### src/rtl/raymarch_pixel_scheduler_pkg.sv
// raymarch_pkg: shared widths, screen size, scheduler state and pixel type
package raymarch_pkg;
    localparam int CORDW    = 10;
    localparam int COLOR_W  = 10;
    localparam int SCREEN_W = 640;
    localparam int SCREEN_H = 480;
    localparam int ADDR_W   = 19;

    typedef enum logic [1:0] {IDLE, DISPATCH, DRAIN, DONE} sched_state_t;

    typedef struct packed {
        logic [CORDW-1:0] x;
        logic [CORDW-1:0] y;
    } pixel_t;
endpackage

### src/rtl/raymarch_pixel_scheduler_if.sv
// raymarch_pixel_scheduler_if: dispatch, result and frame-buffer write bus between scheduler and core bank
interface raymarch_pixel_scheduler_if import raymarch_pkg::*; #(parameter int NUM_CORES = 4);
    logic [NUM_CORES-1:0]         disp_valid;
    logic [NUM_CORES-1:0]         disp_ready;
    logic [CORDW-1:0]             disp_x;
    logic [CORDW-1:0]             disp_y;
    logic [NUM_CORES-1:0]         res_valid;
    logic [NUM_CORES-1:0]         res_ready;
    logic [NUM_CORES*CORDW-1:0]   res_x;
    logic [NUM_CORES*CORDW-1:0]   res_y;
    logic [NUM_CORES*COLOR_W-1:0] res_color;
    logic                         wr_en;
    logic [ADDR_W-1:0]            wr_addr;
    logic [COLOR_W-1:0]           wr_data;

    modport master (
        output disp_valid, disp_x, disp_y, res_ready, wr_en, wr_addr, wr_data,
        input  disp_ready, res_valid, res_x, res_y, res_color
    );

    modport slave (
        input  disp_valid, disp_x, disp_y, res_ready, wr_en, wr_addr, wr_data,
        output disp_ready, res_valid, res_x, res_y, res_color
    );
endinterface

### src/rtl/raymarch_pixel_scheduler_rr_arbiter.sv
// rr_arbiter: one-hot round-robin grant searching upward from a pointer that moves past each winner
module rr_arbiter #(parameter int N = 4) (
    input  logic         clk,
    input  logic         reset,
    input  logic [N-1:0] req,
    input  logic         advance,
    output logic [N-1:0] grant
);
    localparam int PW = (N > 1) ? $clog2(N) : 1;

    logic [PW-1:0] ptr;
    logic [PW-1:0] nxt;
    logic [PW-1:0] idx;
    logic          found;

    // first requester at or after the pointer wins; nxt is the slot just past it
    always_comb begin
        grant = '0;
        nxt   = ptr;
        idx   = '0;
        found = 1'b0;
        for (int i = 0; i < N; i++) begin
            idx = PW'((int'(ptr) + i) % N);
            if (!found && req[idx]) begin
                grant[idx] = 1'b1;
                nxt        = (idx == PW'(N - 1)) ? '0 : idx + 1'b1;
                found      = 1'b1;
            end
        end
    end

    // pointer only moves when the granted transfer actually happens
    always_ff @(posedge clk) begin
        if (reset) ptr <= '0;
        else if (advance) ptr <= nxt;
    end
endmodule

### src/rtl/raymarch_pixel_scheduler.sv
// raymarch_pixel_scheduler: raster-order pixel dispatch to cores, round-robin write-back, frame completion
module raymarch_pixel_scheduler import raymarch_pkg::*; #(
    parameter int NUM_CORES = 4,
    parameter int SCREEN_W  = raymarch_pkg::SCREEN_W,
    parameter int SCREEN_H  = raymarch_pkg::SCREEN_H
) (
    input  logic clk,
    input  logic reset,
    input  logic frame_start,
    output logic frame_busy,
    output logic frame_done,
    raymarch_pixel_scheduler_if.master bus
);
    sched_state_t         state;
    pixel_t               pix;
    logic [ADDR_W:0]      outstanding;
    logic [NUM_CORES-1:0] disp_req, disp_gnt, res_req, res_gnt;
    logic                 disp_fire, res_acc, x_last, last_pix;
    logic [CORDW-1:0]     sel_x, sel_y;
    logic [COLOR_W-1:0]   sel_c;

    assign disp_req  = (state == DISPATCH && !reset) ? bus.disp_ready : '0;
    assign res_req   = reset ? '0 : bus.res_valid;
    assign disp_fire = |disp_gnt;
    assign res_acc   = |res_gnt;
    assign x_last    = pix.x == CORDW'(SCREEN_W - 1);
    assign last_pix  = x_last && pix.y == CORDW'(SCREEN_H - 1);

    assign bus.disp_valid = disp_gnt;
    assign bus.disp_x     = pix.x;
    assign bus.disp_y     = pix.y;
    assign bus.res_ready  = res_gnt;

    rr_arbiter #(.N(NUM_CORES)) u_disp_arb (
        .clk(clk), .reset(reset), .req(disp_req), .advance(disp_fire), .grant(disp_gnt)
    );

    rr_arbiter #(.N(NUM_CORES)) u_res_arb (
        .clk(clk), .reset(reset), .req(res_req), .advance(res_acc), .grant(res_gnt)
    );

    // one-hot mux of the accepted core's result fields
    always_comb begin
        sel_x = '0;
        sel_y = '0;
        sel_c = '0;
        for (int i = 0; i < NUM_CORES; i++) begin
            if (res_gnt[i]) begin
                sel_x = bus.res_x[i*CORDW +: CORDW];
                sel_y = bus.res_y[i*CORDW +: CORDW];
                sel_c = bus.res_color[i*COLOR_W +: COLOR_W];
            end
        end
    end

    // frame FSM, raster counter, in-flight count and registered frame-buffer write
    always_ff @(posedge clk) begin
        if (reset) begin
            state       <= IDLE;
            pix         <= '0;
            outstanding <= '0;
            frame_busy  <= 1'b0;
            frame_done  <= 1'b0;
            bus.wr_en   <= 1'b0;
            bus.wr_addr <= '0;
            bus.wr_data <= '0;
        end else begin
            bus.wr_en  <= res_acc;
            frame_done <= 1'b0;
            if (res_acc) begin
                bus.wr_addr <= ADDR_W'(sel_y) * ADDR_W'(SCREEN_W) + ADDR_W'(sel_x);
                bus.wr_data <= sel_c;
            end
            if (disp_fire && !res_acc) outstanding <= outstanding + 1'b1;
            else if (res_acc && !disp_fire && outstanding != '0) outstanding <= outstanding - 1'b1;
            case (state)
                IDLE: begin
                    if (frame_start) begin
                        state      <= DISPATCH;
                        pix        <= '0;
                        frame_busy <= 1'b1;
                    end
                end
                DISPATCH: begin
                    if (disp_fire) begin
                        pix.x <= x_last ? '0 : pix.x + 1'b1;
                        if (x_last) pix.y <= pix.y + 1'b1;
                        if (last_pix) state <= DRAIN;
                    end
                end
                DRAIN: begin
                    if (outstanding == '0 && !bus.wr_en && !res_acc) begin
                        state      <= DONE;
                        frame_done <= 1'b1;
                        frame_busy <= 1'b0;
                    end
                end
                DONE: state <= IDLE;
                default: state <= IDLE;
            endcase
        end
    end
endmodule

### src/flat_wrapper.sv
// flat-port wrapper written by rule: the top's interface ports become plain ports
module raymarch_pixel_scheduler_flat import raymarch_pkg::*;
#(
    parameter int NUM_CORES = 4,
    parameter int SCREEN_W  = raymarch_pkg::SCREEN_W,
    parameter int SCREEN_H  = raymarch_pkg::SCREEN_H
)
  (clk, reset, frame_start, frame_busy, frame_done, bus_disp_valid, bus_disp_x, bus_disp_y, bus_res_ready, bus_wr_en, bus_wr_addr, bus_wr_data, bus_disp_ready, bus_res_valid, bus_res_x, bus_res_y, bus_res_color);
  raymarch_pixel_scheduler_if #(.NUM_CORES(NUM_CORES)) bus_i ();
  input  logic clk;
  input  logic reset;
  input  logic frame_start;
  output logic frame_busy;
  output logic frame_done;
  output wire logic [$bits(bus_i.disp_valid)-1:0] bus_disp_valid;
  output wire logic [$bits(bus_i.disp_x)-1:0] bus_disp_x;
  output wire logic [$bits(bus_i.disp_y)-1:0] bus_disp_y;
  output wire logic [$bits(bus_i.res_ready)-1:0] bus_res_ready;
  output wire logic [$bits(bus_i.wr_en)-1:0] bus_wr_en;
  output wire logic [$bits(bus_i.wr_addr)-1:0] bus_wr_addr;
  output wire logic [$bits(bus_i.wr_data)-1:0] bus_wr_data;
  input wire logic [$bits(bus_i.disp_ready)-1:0] bus_disp_ready;
  input wire logic [$bits(bus_i.res_valid)-1:0] bus_res_valid;
  input wire logic [$bits(bus_i.res_x)-1:0] bus_res_x;
  input wire logic [$bits(bus_i.res_y)-1:0] bus_res_y;
  input wire logic [$bits(bus_i.res_color)-1:0] bus_res_color;
  assign bus_disp_valid = bus_i.disp_valid;
  assign bus_disp_x = bus_i.disp_x;
  assign bus_disp_y = bus_i.disp_y;
  assign bus_res_ready = bus_i.res_ready;
  assign bus_wr_en = bus_i.wr_en;
  assign bus_wr_addr = bus_i.wr_addr;
  assign bus_wr_data = bus_i.wr_data;
  assign bus_i.disp_ready = bus_disp_ready;
  assign bus_i.res_valid = bus_res_valid;
  assign bus_i.res_x = bus_res_x;
  assign bus_i.res_y = bus_res_y;
  assign bus_i.res_color = bus_res_color;
  raymarch_pixel_scheduler #(.NUM_CORES(NUM_CORES), .SCREEN_W(SCREEN_W), .SCREEN_H(SCREEN_H)) u_core (.clk(clk), .reset(reset), .frame_start(frame_start), .frame_busy(frame_busy), .frame_done(frame_done), .bus(bus_i));
endmodule
### config.mk
export PLATFORM = asap7
export DESIGN_NAME = raymarch_pixel_scheduler_flat
export DESIGN_NICKNAME = d
export VERILOG_FILES = /design/src/rtl/raymarch_pixel_scheduler_pkg.sv /design/src/rtl/raymarch_pixel_scheduler_if.sv /design/src/rtl/raymarch_pixel_scheduler_rr_arbiter.sv /design/src/rtl/raymarch_pixel_scheduler.sv /design/src/flat_wrapper.sv
export SDC_FILE = /design/constraint.sdc
export NUM_CORES = 1
export LEC_CHECK = 0
export ABC_CLOCK_PERIOD_IN_PS = 1810
export BUFFER_PORTS_ARGS = -buffer_cell BUFx4_ASAP7_75t_R
export CAP_MARGIN = 20
export CORE_UTILIZATION = 45
export CORNER = TC
export DETAILED_ROUTE_END_ITERATION = 7
export GPL_TIMING_DRIVEN = 0
export PLACE_DENSITY = 0.74
export SYNTH_ARGS = -nofsm -noshare
export SYNTH_HDL_FRONTEND = slang
export SYNTH_SLANG_ARGS = --single-unit
export TNS_END_PERCENT = 30
### constraint.sdc
# times in ps, capacitances in fF
create_clock -name clk -period 1810 [get_ports clk]
set_input_delay 90.5 -clock clk [delete_from_list [all_inputs] [get_ports clk]]
set_output_delay 90.5 -clock clk [all_outputs]
set_load 10 [all_outputs]
Yosys cells after proc, flatten, opt, wreduce, memory -nomap -nowiden --
Index checks and enable logic that the tools add are counted.
Word-level totals: register bits 78, input port bits 131, output and inout port bits 60, word-level logic and storage cells 212
Cells by class: add/subtract/negate cells 19, multiply operators 1, $lt $le $gt $ge 16, equal/unequal tests 18, mux-type cells 92, bitwise gates (word level) 7, reduce and logical (&&, ||, !) cells 48
Operators by type and width (count):
- 2-to-1 mux 10 bit | 14
- 2-to-1 mux 20 bit | 4
- 2-to-1 mux 2 bit | 20
- 2-to-1 mux 4 bit | 10
- one-hot mux 20 bit (2 select lines) | 1
- 2-to-1 mux 1 bit | 25
- less-than comparator 2 x 3 -> 1 bit (second input constant) | 8
- OR 4 bit | 6
- logical AND 1 bit | 21
- adder 10 x 1 -> 10 bit (second input constant) | 2
- adder 2 x 1 -> 2 bit (second input constant) | 10
- adder 20 x 1 -> 20 bit (second input constant) | 1
- equality test 2 bit (second input constant) | 10
- logical NOT 20 bit | 1
- nonzero test 20 bit | 1
- subtractor 20 x 1 -> 20 bit (second input constant) | 1
- adder 19 x 10 -> 19 bit | 1
- binary-select mux 1 bit (select 2 bit) | 8
- demux 1 bit (select 2 bit) | 8
- >= comparator 2 x 1 -> 1 bit (second input constant) | 8
- multiplier 10 x 3 -> 12 bit (second input constant) | 1
- equality test 10 bit (second input constant) | 1
- equality test 10 x 9 -> 1 bit (second input constant) | 1
- logical NOT 1 bit | 10
- 15 further kinds | 28

Longest topological paths before layout --
Gate-level depths: netlist of the first run.
word-level depth 21, mapped depth 22, gate-level depth less buffers 18

By module --
A second synthesis of the first run with hierarchy kept.
Unflattened totals: cells, all modules 839, area total of the unflattened synthesis 99.057 um^2
Modules (own cells, without submodules):
- raymarch_pixel_scheduler | instances 1, cells an instance 717, area each 86.547 um^2, sequential area each 21.578 um^2
- rr_arbiter at u_core.u_res_arb | instances 1, cells an instance 61, area each 6.605 um^2, sequential area each 0.583 um^2
- rr_arbiter at u_core.u_disp_arb | instances 1, cells an instance 61, area each 5.905 um^2, sequential area each 0.583 um^2

Worst setup path after synthesis of the first run --
OpenSTA, ideal clock, no wires.
kind reg-to-reg, from reg u_core.state[0], to reg u_core.outstanding[17], library setup time 17.2 ps, arrival time 705.8 ps, required time 1792.8 ps, setup slack 1087.0 ps, stages on the path, launching flop included 22, buffers on the path 3, period minus slack after synthesis 723.0 ps, cells stage by stage DFFHQNx1 INVx1 AND3x1 BUFx2 AND3x1 AO21x1 AO21x1 OA31x2 INVx1 BUFx2 FAx1 INVx1 FAx1 BUFx2 AND4x1 AND3x1 OA31x2 AOI21x1 AND3x1 OA21x2 XNOR2x2 AND2x2
Between the ends: word-level cells in the longest chain between the ends 20, elaborated cells between the ends (all ways) 34, those cells by class 1 x eq/ne; 17 x mux; 3 x bitwise; 13 x reduce/logical
Ends and longest elaborated chain:
- start: declaration | RTL line raymarch_pixel_scheduler.sv:14 | sched_state_t state;
- start signal: assignment | RTL line raymarch_pixel_scheduler.sv:59 | state <= IDLE;
- start signal: assignment | RTL line raymarch_pixel_scheduler.sv:79 | state <= DISPATCH;
- start signal: assignment | RTL line raymarch_pixel_scheduler.sv:88 | if (last_pix) state <= DRAIN;
- equality test 2 x 1 -> 1 bit (*) | RTL line raymarch_pixel_scheduler.sv:22 | assign disp_req = (state == DISPATCH && !reset) ? bus.disp_ready : '0;
- logical AND 1 bit (*) | RTL line raymarch_pixel_scheduler.sv:22
- 2-to-1 mux 4 bit (*) | RTL line raymarch_pixel_scheduler.sv:22
- binary-select mux 1 bit (select 2 bit) | RTL line raymarch_pixel_scheduler_rr_arbiter.sv:24 | if (!found && req[idx]) begin
- 2-to-1 mux 1 bit (implied by the code) | RTL line raymarch_pixel_scheduler_rr_arbiter.sv:24
- 2-to-1 mux 1 bit | RTL line raymarch_pixel_scheduler_rr_arbiter.sv:24
- logical NOT 1 bit | RTL line raymarch_pixel_scheduler_rr_arbiter.sv:24
- logical AND 1 bit | RTL line raymarch_pixel_scheduler_rr_arbiter.sv:24
- [... 3 more ...]
- 2-to-1 mux 1 bit | RTL line raymarch_pixel_scheduler_rr_arbiter.sv:24
- logical NOT 1 bit | RTL line raymarch_pixel_scheduler_rr_arbiter.sv:24
- logical AND 1 bit | RTL line raymarch_pixel_scheduler_rr_arbiter.sv:24
- 2-to-1 mux 4 bit (*) | RTL line raymarch_pixel_scheduler_rr_arbiter.sv:24
- OR reduction 4 bit (*) | RTL line raymarch_pixel_scheduler.sv:24 | assign disp_fire = |disp_gnt;
- logical NOT 1 bit | RTL line raymarch_pixel_scheduler.sv:75 | else if (res_acc && !disp_fire && outstanding != '0) outstanding <= outstanding - 1'b1;
- logical AND 1 bit (2 in series) | RTL line raymarch_pixel_scheduler.sv:75
- nonzero test 2 bit (no line)
- end signal: assignment | RTL line raymarch_pixel_scheduler.sv:74 | if (disp_fire && !res_acc) outstanding <= outstanding + 1'b1;
- end signal: assignment | RTL line raymarch_pixel_scheduler.sv:75
- end: declaration | RTL line raymarch_pixel_scheduler.sv:16 | logic [ADDR_W:0] outstanding;
Mark *: on every way between the ends. The rest lies on a longest branch, timed or not. The select of a mux whose other input is x is not followed. A chain may end at the register's enable or synchronous reset.

Worst setup path after layout of the first run --
Same ends and word-level chain as after synthesis.

==> results.cfg, run 1 <==
[critical_path]
worst_setup_path_start_kind = register
r2r_start = u_core.state[0]
cp_slowest_cell = DFFHQNx1
required_ps = 1872
worstRegToRegCells = 20
reg2reg_slack_ps = 1002
arrival_ps = 871
setup.worst_path.end_class = register
r2r-end = u_core.outstanding[17]
critPathMaxFanout = 11
timing.critical_path.slowest_cell_delay_ps = 77
criticalPathCategory = reg -> reg
path_cells = INVx1 -> AND3x1 -> BUFx2 -> AND3x1 -> AO21x1 -> AO21x1 -> OA31x2 -> INVx1 -> BUFx2 -> FAx1 -> INVx1 -> FAx1 -> BUFx2 -> AND4x1 -> AND3x1 -> AO21x1 -> AND5x1 -> OA21x2 -> XNOR2x2 -> AND2x2

[run]
max-cap-violations = 0

[timing]
slew_viol_final = 0
achievable-frequency_ghz = 1.24
grt_setup_unrepaired = false
fin_worst_hold_slack_ps = 68.8
fin_skew_ps = 5.34
slew_headroom = 0.610
setup_violations = 0
hold_viol = 0
fin_crit_sh = 0.447
totalNegativeSetupSlack_ps = 0
worst-slew-pin-transition_ps = 125
period_needed_ps = 808

[synth]
synth_top_flop_cell = DFFHQNx1
synthDominantAreaCellType = DFFHQNx1
yosys_register_bits = 78
post_synth_main_area_contributors = DFFHQNx1 22%, AO221x1 6.2%, XNOR2x2 5.3%, AND2x2 5.2%, AO21x1 4.9%
synth.top_cell.area_share = 0.220
synth_seq_area_share = 0.220
synthesis.yosys.warnings = 1
syn-num-nets = 997
synth_cell_type_count = 49
synth_async_sr_flop_share = 0
synthesis.instances = 859
netlist_area_um2 = 103
postSynthAreaPerCell_um2 = 0.120

[clock_tree]
tritoncts_num_sinks = 78
clk-insertion-delay-late_ps = 67
post_cts_resized = 0
post_cts_setup_buffer_count = 0
cts.root.buffer_cell = BUFx4
max-clock-path-buffers = 2
cts_buffers = 9
cts_tree = done
cts.clk_slew.worst_paths_ps = 31
cts_hold_buffers = 0
cts-htree-levels = 3

[global_route]
global_route_wire_length_before_repair_um = 4110
number_of_global_route_vias_before_repair = 8131
grt_overall_usage = 0.106
pin_count_of_the_biggest_net_entering_global_routing = 17
grt.overflow.total = 0

[final_layout]
num_antenna_cells = 0
num-fill-cells = 1183
final-instance-count-excl-fill = 1171
final_nets = 1194
final_common_cell = BUFx4
drive_above_1_share = 0.467
areaGrowthSynthToFinish_pct = 24.2
finalCoreUtilization = 0.572
most_used_cells_in_the_layout_excluding_fill_and_tap_cells = 195 x BUFx4, 84 x INVx1, 78 x DFFHQNx1

[floorplan]
dieHeight_um = 17.2
io_pins = 191
die_area_um2 = 295
placementRows = 55
core_um2 = 225
chipWidth_um = 17.2
start_util = 0.461

[worst_hold_path]
hold_path_class = reg -> reg
hold_path_startpoint = u_core.bus.disp_x[8]
min_to = u_core.bus.disp_x[8]
whs_path_depth = 2

[power_and_ir_drop]
power.share.combinational = 0.690
intPower_uw = 228
switching_share = 0.440
power.net_switching_uw = 180
cellLeakagePower_uw = 0.121
clock_power_share = 0.108
power.share.sequential = 0.201
p_per_area_nw_per_um2 = 3180
ir_worst_vdd_uv = 1020

[placed_design]
place.gp.congestion = 0.593
placedCellCount = 1155
place.port_buffers = 186
post-dp-hpwl_um = 2140

[drt]
route.detailed.wl_per_inst_um = 2.25
totalWireLength_um = 2630
antenna_violating_nets_post_route = 0
drcViolationCount = 0
drt_pre_antenna_iters = 4
vias = 8915
route.detailed.vias_per_inst = 7.61
drt_first_iter_violations = 245

[status]
outcome = finished clean
-- Yosys cell counts, types with 7 or more instances --
master and number:
AND3x1 55, OAI21x1 16, AND5x1 9, OA211x2 30, AND4x1 26, INVx1 84
OA21x2 43, OA31x2 8, OR4x1 25, XOR2x2 8, NOR2x1 27, BUFx2 43
AND2x2 62, AOI21x1 14, OR2x2 18, AO21x1 58, BUFx3 7, DFFHQNx1 78
OR3x1 31, AO221x1 44, FAx1 7, XNOR2x2 34, NAND2x1 54
-- worst max path at each step --
stage,startpoint,to,slack (ps),depth (start not counted)
finish,u_core.state[0],u_core.outstanding[17],1002,20
global route,u_core.state[0],u_core.outstanding[17],980,21
CTS,u_core.state[0],u_core.outstanding[17],1014,20
detailed placement,reset,u_core.outstanding[17],996,22
global placement,reset,u_core.outstanding[17],997,22
floorplan,u_core.state[0],u_core.outstanding[17],1087,21
-- cell families (layout without fill, tap and decap cells) --
logic type	after synthesis	after routing	share of synthesized area
compound gates	256	256	0.310
xor+xnor	43	43	0.0668
fa+ha+maj	10	10	0.0176
buf+inv	145	347	0.0864
flops	78	78	0.220
simple gates	327	327	0.300
-- stage by stage --
step	total power [uW]	setup slack (ps)	cell area (um^2)
floorplan	320	1087	103
global placement	364	997	126
detailed placement	365	996	126
CTS	408	1014	128
global route	422	980	128
finish	408	1002	128
-- state kept, by name, indices dropped and copies added, names as in the netlist --
register	cells
u_core.outstanding	20
u_core.bus.wr_addr	19
u_core.bus.disp_x	10
u_core.bus.disp_y	10
u_core.bus.wr_data	10
u_core.state	2
u_core.u_disp_arb.ptr	2
u_core.u_res_arb.ptr	2
u_core.bus.wr_en	1
u_core.frame_busy	1
u_core.frame_done	1
-- routing by layer --
layer	vias to the layer above	track usage	part of all wire	routed length [um]
M1	3500	-	-	-
M2	4681	0.235	0.37	982
M3	618	0.210	0.47	1240
M4	114	0.0484	0.13	333
M5	2	0.0239	0.028	74
M6	0	0	0	0
M7	-	0	0	0
-- cell type report --
class / instances / area (um^2) / share of cell area
Buffer: 57 / 5.00 / 0.0389
Clock buffer: 11 / 1.79 / 0.0140
Clock inverter: 5 / 1.04 / 0.00806
Inverter: 88 / 3.94 / 0.0306
Multi-Input combinational cell: 636 / 71.8 / 0.559
Sequential cell: 78 / 22.7 / 0.177
Tap cell: 110 / 3.21 / 0.0250
Timing Repair Buffer: 186 / 19.0 / 0.148
-- critical path, delay by kind of cell (launching register included) --
kind / cells / cell delay (ps)
compound gates: 5 / 162
xor+xnor: 1 / 34
fa+ha+maj: 2 / 101
buf+inv: 6 / 218
flops: 1 / 77
simple gates: 6 / 205
-- power groups by stage --
stage,registers (uW),logic (uW),clock network [uW]
3_3_place_gp,84.4,279,0
5_1_grt,82.8,293,46.0
3_5_place_dp,84.5,281,0
4_1_cts,82.1,281,44.7
2_1_floorplan,83.4,236,0
6_report,82.1,282,44.2
No activity file was read; power rests on OpenSTA's default activity.
==> run 2: changes to the inputs <==
--- a/config.mk
+++ b/config.mk
@@ -5,14 +5,14 @@
 export SDC_FILE = /design/constraint.sdc
 export NUM_CORES = 1
 export LEC_CHECK = 0
-export ABC_CLOCK_PERIOD_IN_PS = 1810
+export ABC_CLOCK_PERIOD_IN_PS = 689
 export BUFFER_PORTS_ARGS = -buffer_cell BUFx4_ASAP7_75t_R
 export CAP_MARGIN = 20
 export CORE_UTILIZATION = 45
 export CORNER = TC
 export DETAILED_ROUTE_END_ITERATION = 7
 export GPL_TIMING_DRIVEN = 0
-export PLACE_DENSITY = 0.74
+export PLACE_DENSITY = 0.76
 export SYNTH_ARGS = -nofsm -noshare
 export SYNTH_HDL_FRONTEND = slang
 export SYNTH_SLANG_ARGS = --single-unit
==> constraint.sdc (replaced) <==
# times in ps, capacitances in fF
create_clock -name clk -period 689 [get_ports clk]
set_input_delay 34.45 -clock clk [delete_from_list [all_inputs] [get_ports clk]]
set_output_delay 34.45 -clock clk [all_outputs]
set_load 10 [all_outputs]
==> run 2 against run 1 <==
Compared with the run above: routed wire length grew 1.3%; hold slack lost 56 ps; sequential share of layout area shrank 0.087 points; die area is the same; setup slack lost 980 ps; first-iteration DRC count shrank 4.1%; combinational power grew to 2.7 times the previous value; register-to-register slack lost 980 ps; cell area grew 0.56%; critical path depth is the same; fmax grew 20%; global-route usage grew 0.10 points; critical endpoint is now u_core.bus.wr_addr[18]; largest cell class unchanged.
==> results.cfg, run 2 (same netlist as run 1, synthesis figures left out) <==
[drt]
route.detailed.vias_per_inst = 7.64
route.detailed.wl_per_inst_um = 2.26
vias = 8987
drcViolationCount = 0
antenna_violating_nets_post_route = 0
drt_pre_antenna_iters = 4
totalWireLength_um = 2660
drt_first_iter_violations = 235

[final_layout]
final_nets = 1199
final-instance-count-excl-fill = 1176
flip_flop_count_of_the_largest_register_all_copies_and_words_added = 20
layout.cell_area.non_filler_um2 = 129
areaGrowthSynthToFinish_pct = 24.9
drive_above_1_share = 0.474
regMostFlops = u_core.outstanding
largest_registers_in_the_final_layout = u_core.outstanding: 20 flops, u_core.bus.wr_addr: 19 flops
final_common_cell = BUFx4
num_antenna_cells = 0
most_used_cells_in_the_layout_excluding_fill_and_tap_cells = 195 x BUFx4, 82 x INVx1, 77 x DFFHQNx1

[floorplan]
dieHeight_um = 17.2
chipWidth_um = 17.2
die_area_um2 = 295
start_util = 0.461
io_pins = 191
placementRows = 55
core_um2 = 225

[status]
outcome = finished clean

[timing]
worst-slew-pin-transition_ps = 122
slew_viol_final = 0
setup_slack_ps = 17.7
grt_setup_unrepaired = false
fin_crit_sh = 0.974
setup_violations = 0
hold_viol = 0
period_needed_ps = 671
slew_headroom = 0.618
fin_skew_ps = 5.02
achievable-frequency_ghz = 1.49

[clock_tree]
tritoncts_num_sinks = 78
cts-htree-levels = 3
cts_buffers = 9
cts_tree = done
clk-insertion-delay-late_ps = 67
max-clock-path-buffers = 2
cts.root.buffer_cell = BUFx4
cts.clk_slew.worst_paths_ps = 30
cts_hold_buffers = 0

[power_and_ir_drop]
power.net_switching_uw = 475
power.share.sequential = 0.199
switching_share = 0.440
power.share.combinational = 0.692
ir_worst_vdd_uv = 2520
clock_power_share = 0.108
cellLeakagePower_uw = 0.122
intPower_uw = 605
p_per_area_nw_per_um2 = 8360

[placed_design]
pre_cts_slack_ps = -55.2
post-dp-hpwl_um = 2130
placed_cell_area_um2 = 126
place.gp.congestion = 0.585
place.port_buffers = 186
placedCellCount = 1155

[global_route]
global_route_wire_length_before_repair_um = 4130
number_of_global_route_vias_before_repair = 8287
grt_overall_usage = 0.107
grt.overflow.total = 0
pin_count_of_the_biggest_net_entering_global_routing = 17

[critical_path]
arrival_ps = 739
setup.worst_path.end_class = register
required_ps = 757
critPathMaxFanout = 10
worst_setup_path_start_kind = register
criticalPathCategory = reg -> reg
reg2reg_slack_ps = 18

[worst_hold_path]
hold_path_class = in -> reg

[run]
max-cap-violations = 0
[run 2: worst paths after layout]
kind,start,to,depth (start not counted)
worst max register to register,u_core.u_res_arb.ptr[0],u_core.bus.wr_addr[18],20
worst min-delay path,frame_start,u_core.frame_busy,4
worst max-delay path,u_core.u_res_arb.ptr[0],u_core.bus.wr_addr[18],20
worst min register to register,u_core.bus.disp_x[8],u_core.bus.disp_x[8],2
[run 2: what timing repair did]
item	in CTS	in global routing
gates resized for setup	0	4
pin swaps	1	1
setup buffers	3	2
setup endpoints to repair	6	6
[run 2: area by class of cell]
type                       count  area (um^2)
fill                        1189         95.4
timing repair buffer         191         19.4
clock buffer                  11         1.79
sequential                    78         22.8
tap                          110         3.21
clock inverter                 5         1.04
inverter                      88         3.98
buffer                        57         5.07
multi-input combinational    636         71.9
[run 2: worst max-delay path: stages, from the launching register on]
cell and delay, ps:
DFFHQNx1 65, BUFx12f 27, AND2x4 21, AO21x2 33, AND4x1 23, BUFx6f 21
AO221x1 34, OR4x2 58, BUFx6f 30, NAND2x2 18, OA21x2 28, AND5x2 35
NOR2x2 17, FAx1 39, XNOR2x2 46, XNOR2x2 26, XNOR2x2 33, INVx1 12
OR3x1 34, AO32x1 32, OR3x1 29
[run 2: stage by stage]
step | power (uW) | utilization | hold WS (ps) | setup TNS (ps)
detailed placement | 961 | 0.560 | 69.4 | -214
floorplan | 842 | - | 57.7 | 0
CTS | 1080 | 0.574 | 12.0 | 0
global route | 1120 | 0.575 | 11.1 | 0
finish | 1080 | 0.575 | 13.3 | 0
global placement | 956 | 0.560 | 69.3 | -186
[run 2: power groups by stage]
stage               clock [uW]  combinational (uW)  sequential [uW]
floorplan                    0                 622              219
global placement             0                 734              222
detailed placement           0                 738              222
CTS                        118                 745              215
global route               122                 777              217
finish                     117                 748              215
[run 2: layer usage]
layer  vias to the layer above  track usage  share of wire  wire length, um
M1                        3509            -              -                -
M2                        4753        0.238           0.37              977
M3                         609        0.213           0.48             1270
M4                         112       0.0400           0.12              314
M5                           4       0.0313          0.038              100
M6                           0            0              0                0
M7                           -            0              0                0
==> run 3: changes to the inputs <==
--- a/config.mk
+++ b/config.mk
@@ -5,15 +5,17 @@
 export SDC_FILE = /design/constraint.sdc
 export NUM_CORES = 1
 export LEC_CHECK = 0
-export ABC_CLOCK_PERIOD_IN_PS = 689
+export ABC_CLOCK_PERIOD_IN_PS = 670
 export BUFFER_PORTS_ARGS = -buffer_cell BUFx4_ASAP7_75t_R
 export CAP_MARGIN = 20
 export CORE_UTILIZATION = 45
 export CORNER = TC
 export DETAILED_ROUTE_END_ITERATION = 7
 export GPL_TIMING_DRIVEN = 0
-export PLACE_DENSITY = 0.76
+export PLACE_DENSITY = 0.74
 export SYNTH_ARGS = -nofsm -noshare
 export SYNTH_HDL_FRONTEND = slang
+export SYNTH_HIERARCHICAL = 1
+export SYNTH_MINIMUM_KEEP_SIZE = 0
 export SYNTH_SLANG_ARGS = --single-unit
 export TNS_END_PERCENT = 30
==> constraint.sdc (replaced) <==
# times in ps, capacitances in fF
create_clock -name clk -period 670 [get_ports clk]
set_input_delay 33.5 -clock clk [delete_from_list [all_inputs] [get_ports clk]]
set_output_delay 33.5 -clock clk [all_outputs]
set_load 10 [all_outputs]
==> run 3 against run 2 <==
Compared with the run above: critical path depth up 5; combinational power down 29%; flip-flop and latch count unchanged; setup slack worse by 4.9 ps; register-to-register slack worse by 4 ps; global-route usage about the same; die area down 3.8%; utilization up 1.4 points; hold slack worse by 9.6 ps; sequential power down 2%.
==> results.cfg, run 3 <==
[status]
outcome = finished clean

[synth]
synthesis.instances = 839
yosys.cell_count.top_type = INVx1
synth_top_flop_cell = DFFHQNx1
netlist_area_um2 = 99.1
synth_commonest_cells = 107 x INVx1, 78 x DFFHQNx1, 56 x OA211x2, 52 x AO21x1, 52 x BUFx2
synth_seq_area_share = 0.230
synth_async_sr_flop_share = 0
postSynthAreaPerCell_um2 = 0.118
post_synth_main_area_contributors = DFFHQNx1 23%, AO221x1 6.8%, OA211x2 6.6%, XNOR2x2 4.9%, INVx1 4.7%
synth_cell_type_count = 47
synthDominantAreaCellType = DFFHQNx1
yosys_register_bits = 78
syn-num-nets = 974
synth.top_cell.area_share = 0.230
synthesis.yosys.warnings = 35

[critical_path]
setup.worst_path.end_class = register
criticalPathCategory = in -> reg
critPathMaxFanout = 10
worst_setup_path_start_kind = input pin
arrival_ps = 711
required_ps = 723

[drt]
route.detailed.vias_per_inst = 7.32
drt_pre_antenna_iters = 5
route.m3.wl_um = 1220
drt_first_iter_violations = 270
m4WireLength_um = 286
wl_m2_um = 910
antenna_violating_nets_post_route = 0
route.detailed.wl_per_inst_um = 2.17
drcViolationCount = 0
totalWireLength_um = 2530
vias = 8560

[clock_tree]
tritoncts_num_sinks = 78
cts_buffers = 9
cts.root.buffer_cell = BUFx4
cts_tree = done
cts.clk_slew.worst_paths_ps = 27
cts-htree-levels = 3
clk-insertion-delay-late_ps = 67
max-clock-path-buffers = 2

[timing]
grt_setup_unrepaired = true
setup_slack_ps = 12.8
achievable-frequency_ghz = 1.52
fin_skew_ps = 4.98
setup_violations = 0
hold_viol = 0
slew_viol_final = 0
worst-slew-pin-transition_ps = 110
period_needed_ps = 657
fin_worst_hold_slack_ps = 3.73
fin_crit_sh = 0.981
slew_headroom = 0.658

[worst_hold_path]
hold_path_class = in -> reg

[final_layout]
final_common_cell = BUFx4
num-fill-cells = 1214
regMostFlops = u_core/outstanding
final-seq-area_um2 = 22.8
finalCoreUtilization = 0.589
final_nets = 1191
drive_above_1_share = 0.494
num_antenna_cells = 0
areaGrowthSynthToFinish_pct = 28.3
most_used_cells_in_the_layout_excluding_fill_and_tap_cells = 199 x BUFx4, 100 x INVx1, 77 x DFFHQNx1
multi_input_area_um2 = 66.6
largest_registers_in_the_final_layout = u_core/outstanding: 20 flops, u_core/bus.wr_addr: 19 flops
flip_flop_count_of_the_largest_register_all_copies_and_words_added = 20

[run]
max-cap-violations = 0

[placed_design]
pre_cts_slack_ps = -88.2
place.gp.congestion = 0.573
place.port_buffers = 190
post-dp-hpwl_um = 2050

[floorplan]
core_um2 = 216
die_area_um2 = 283
chipWidth_um = 16.8
dieHeight_um = 16.8
start_util = 0.459
placementRows = 54
io_pins = 191

[global_route]
grt.overflow.total = 0
global_route_wire_length_before_repair_um = 3940
pin_count_of_the_biggest_net_entering_global_routing = 16
number_of_global_route_vias_before_repair = 7990
grt_overall_usage = 0.107

[power_and_ir_drop]
power.total_uw = 830
cellLeakagePower_uw = 0.120
ir_worst_vdd_uv = 2340
p_per_area_nw_per_um2 = 6530
run 3: cell types whose count changed after synthesis, moves of 9 or more:
cell / before / now
OA211x2: 30 / 56
AND4x1: 26 / 13
AND3x1: 55 / 34
BUFx2: 43 / 52
INVx1: 84 / 107
OA21x2: 43 / 34
AND2x2: 62 / 43
run 3: logic make-up (layout without fill, tap and decap cells):
family	after synthesis	count (layout)	share of synthesized area
DFF	78	78	0.230
AOI/OAI and AO/OA	268	268	0.332
buffers and inverters	175	397	0.104
and+or+nand+nor	267	267	0.251
adders and majority gates	6	6	0.0109
xor gates and xnor gates	45	45	0.0734
run 3: area by class of cell:
| cell class | instances | share of cell area |
|---|---|---|
| multi-input combinational | 586 | 0.524 |
| sequential | 78 | 0.179 |
| timing repair buffer | 207 | 0.164 |
| buffer | 65 | 0.0537 |
| inverter | 109 | 0.0403 |
| tap | 108 | 0.0248 |
| clock buffer | 9 | 0.00723 |
| clock inverter | 7 | 0.00711 |
run 3: path summary, 6_finish.rpt:
check / start / slack [ps] / depth (start not counted) / to
setup / recovery: reset / 13 / 25 / u_core/bus.wr_addr[18]
hold / removal: reset / 4 / 3 / u_core/u_disp_arb/ptr[1]
setup reg to reg: u_core/state[0] / 14 / 24 / u_core/outstanding[16]
hold reg to reg: u_core/bus.wr_addr[17] / 53 / 1 / u_core/bus.wr_addr[17]
run 3: through the flow:
stage	area, um^2	setup TNS (ps)	cells
5_1_grt	127	-2.01	1169
6_report	127	0	1169
3_5_place_dp	124	-427	1137
3_3_place_gp	124	-416	1137
2_1_floorplan	101	-146	839
4_1_cts	126	0	1162
run 3: per-layer routing:
metal / part of all wire / global-route usage / up-vias
M1: - / - / 3402
M2: 0.36 / 0.230 / 4501
M3: 0.48 / 0.214 / 537
M4: 0.11 / 0.0404 / 120
M5: 0.047 / 0.0376 / 0
M6: 0 / 0 / 0
M7: 0 / 0 / -
run 3: power by group:
group | switching [uW] | leakage, uW | internal [uW]
Combinational | 261 | 0.101 | 272
Sequential | 24.4 | 0.0175 | 186
Clock | 56.6 | 0.00193 | 30.6
run 3: repair_timing:
item / in CTS / in global routing
gates cloned: 1 / 0
endpoints found under the setup margin: 5 / 4
hold endpoints to repair: 2 / 0
hold buffers: 1 / 0
resized for setup: 5 / 2
pin swaps: 4 / 6
setup buffers: 7 / 8
run 3: critical path: stages:
cell     delay [ps]
BUFx4            24
BUFx12f          22
INVx8            11
BUFx12f          20
AND2x2           21
BUFx3            25
OR2x2            33
AO21x1           27
AOI21x1          28
BUFx6f           31
AND2x4           22
BUFx6f           20
BUFx6f           21
AO221x1          26
OA211x2          29
AO21x1           20
FAx1             29
OR3x1            34
OA211x2          40
OR3x2            41
NOR2x2           19
AND5x2           38
OA211x2          33
XNOR2x1          25
OA21x2           24
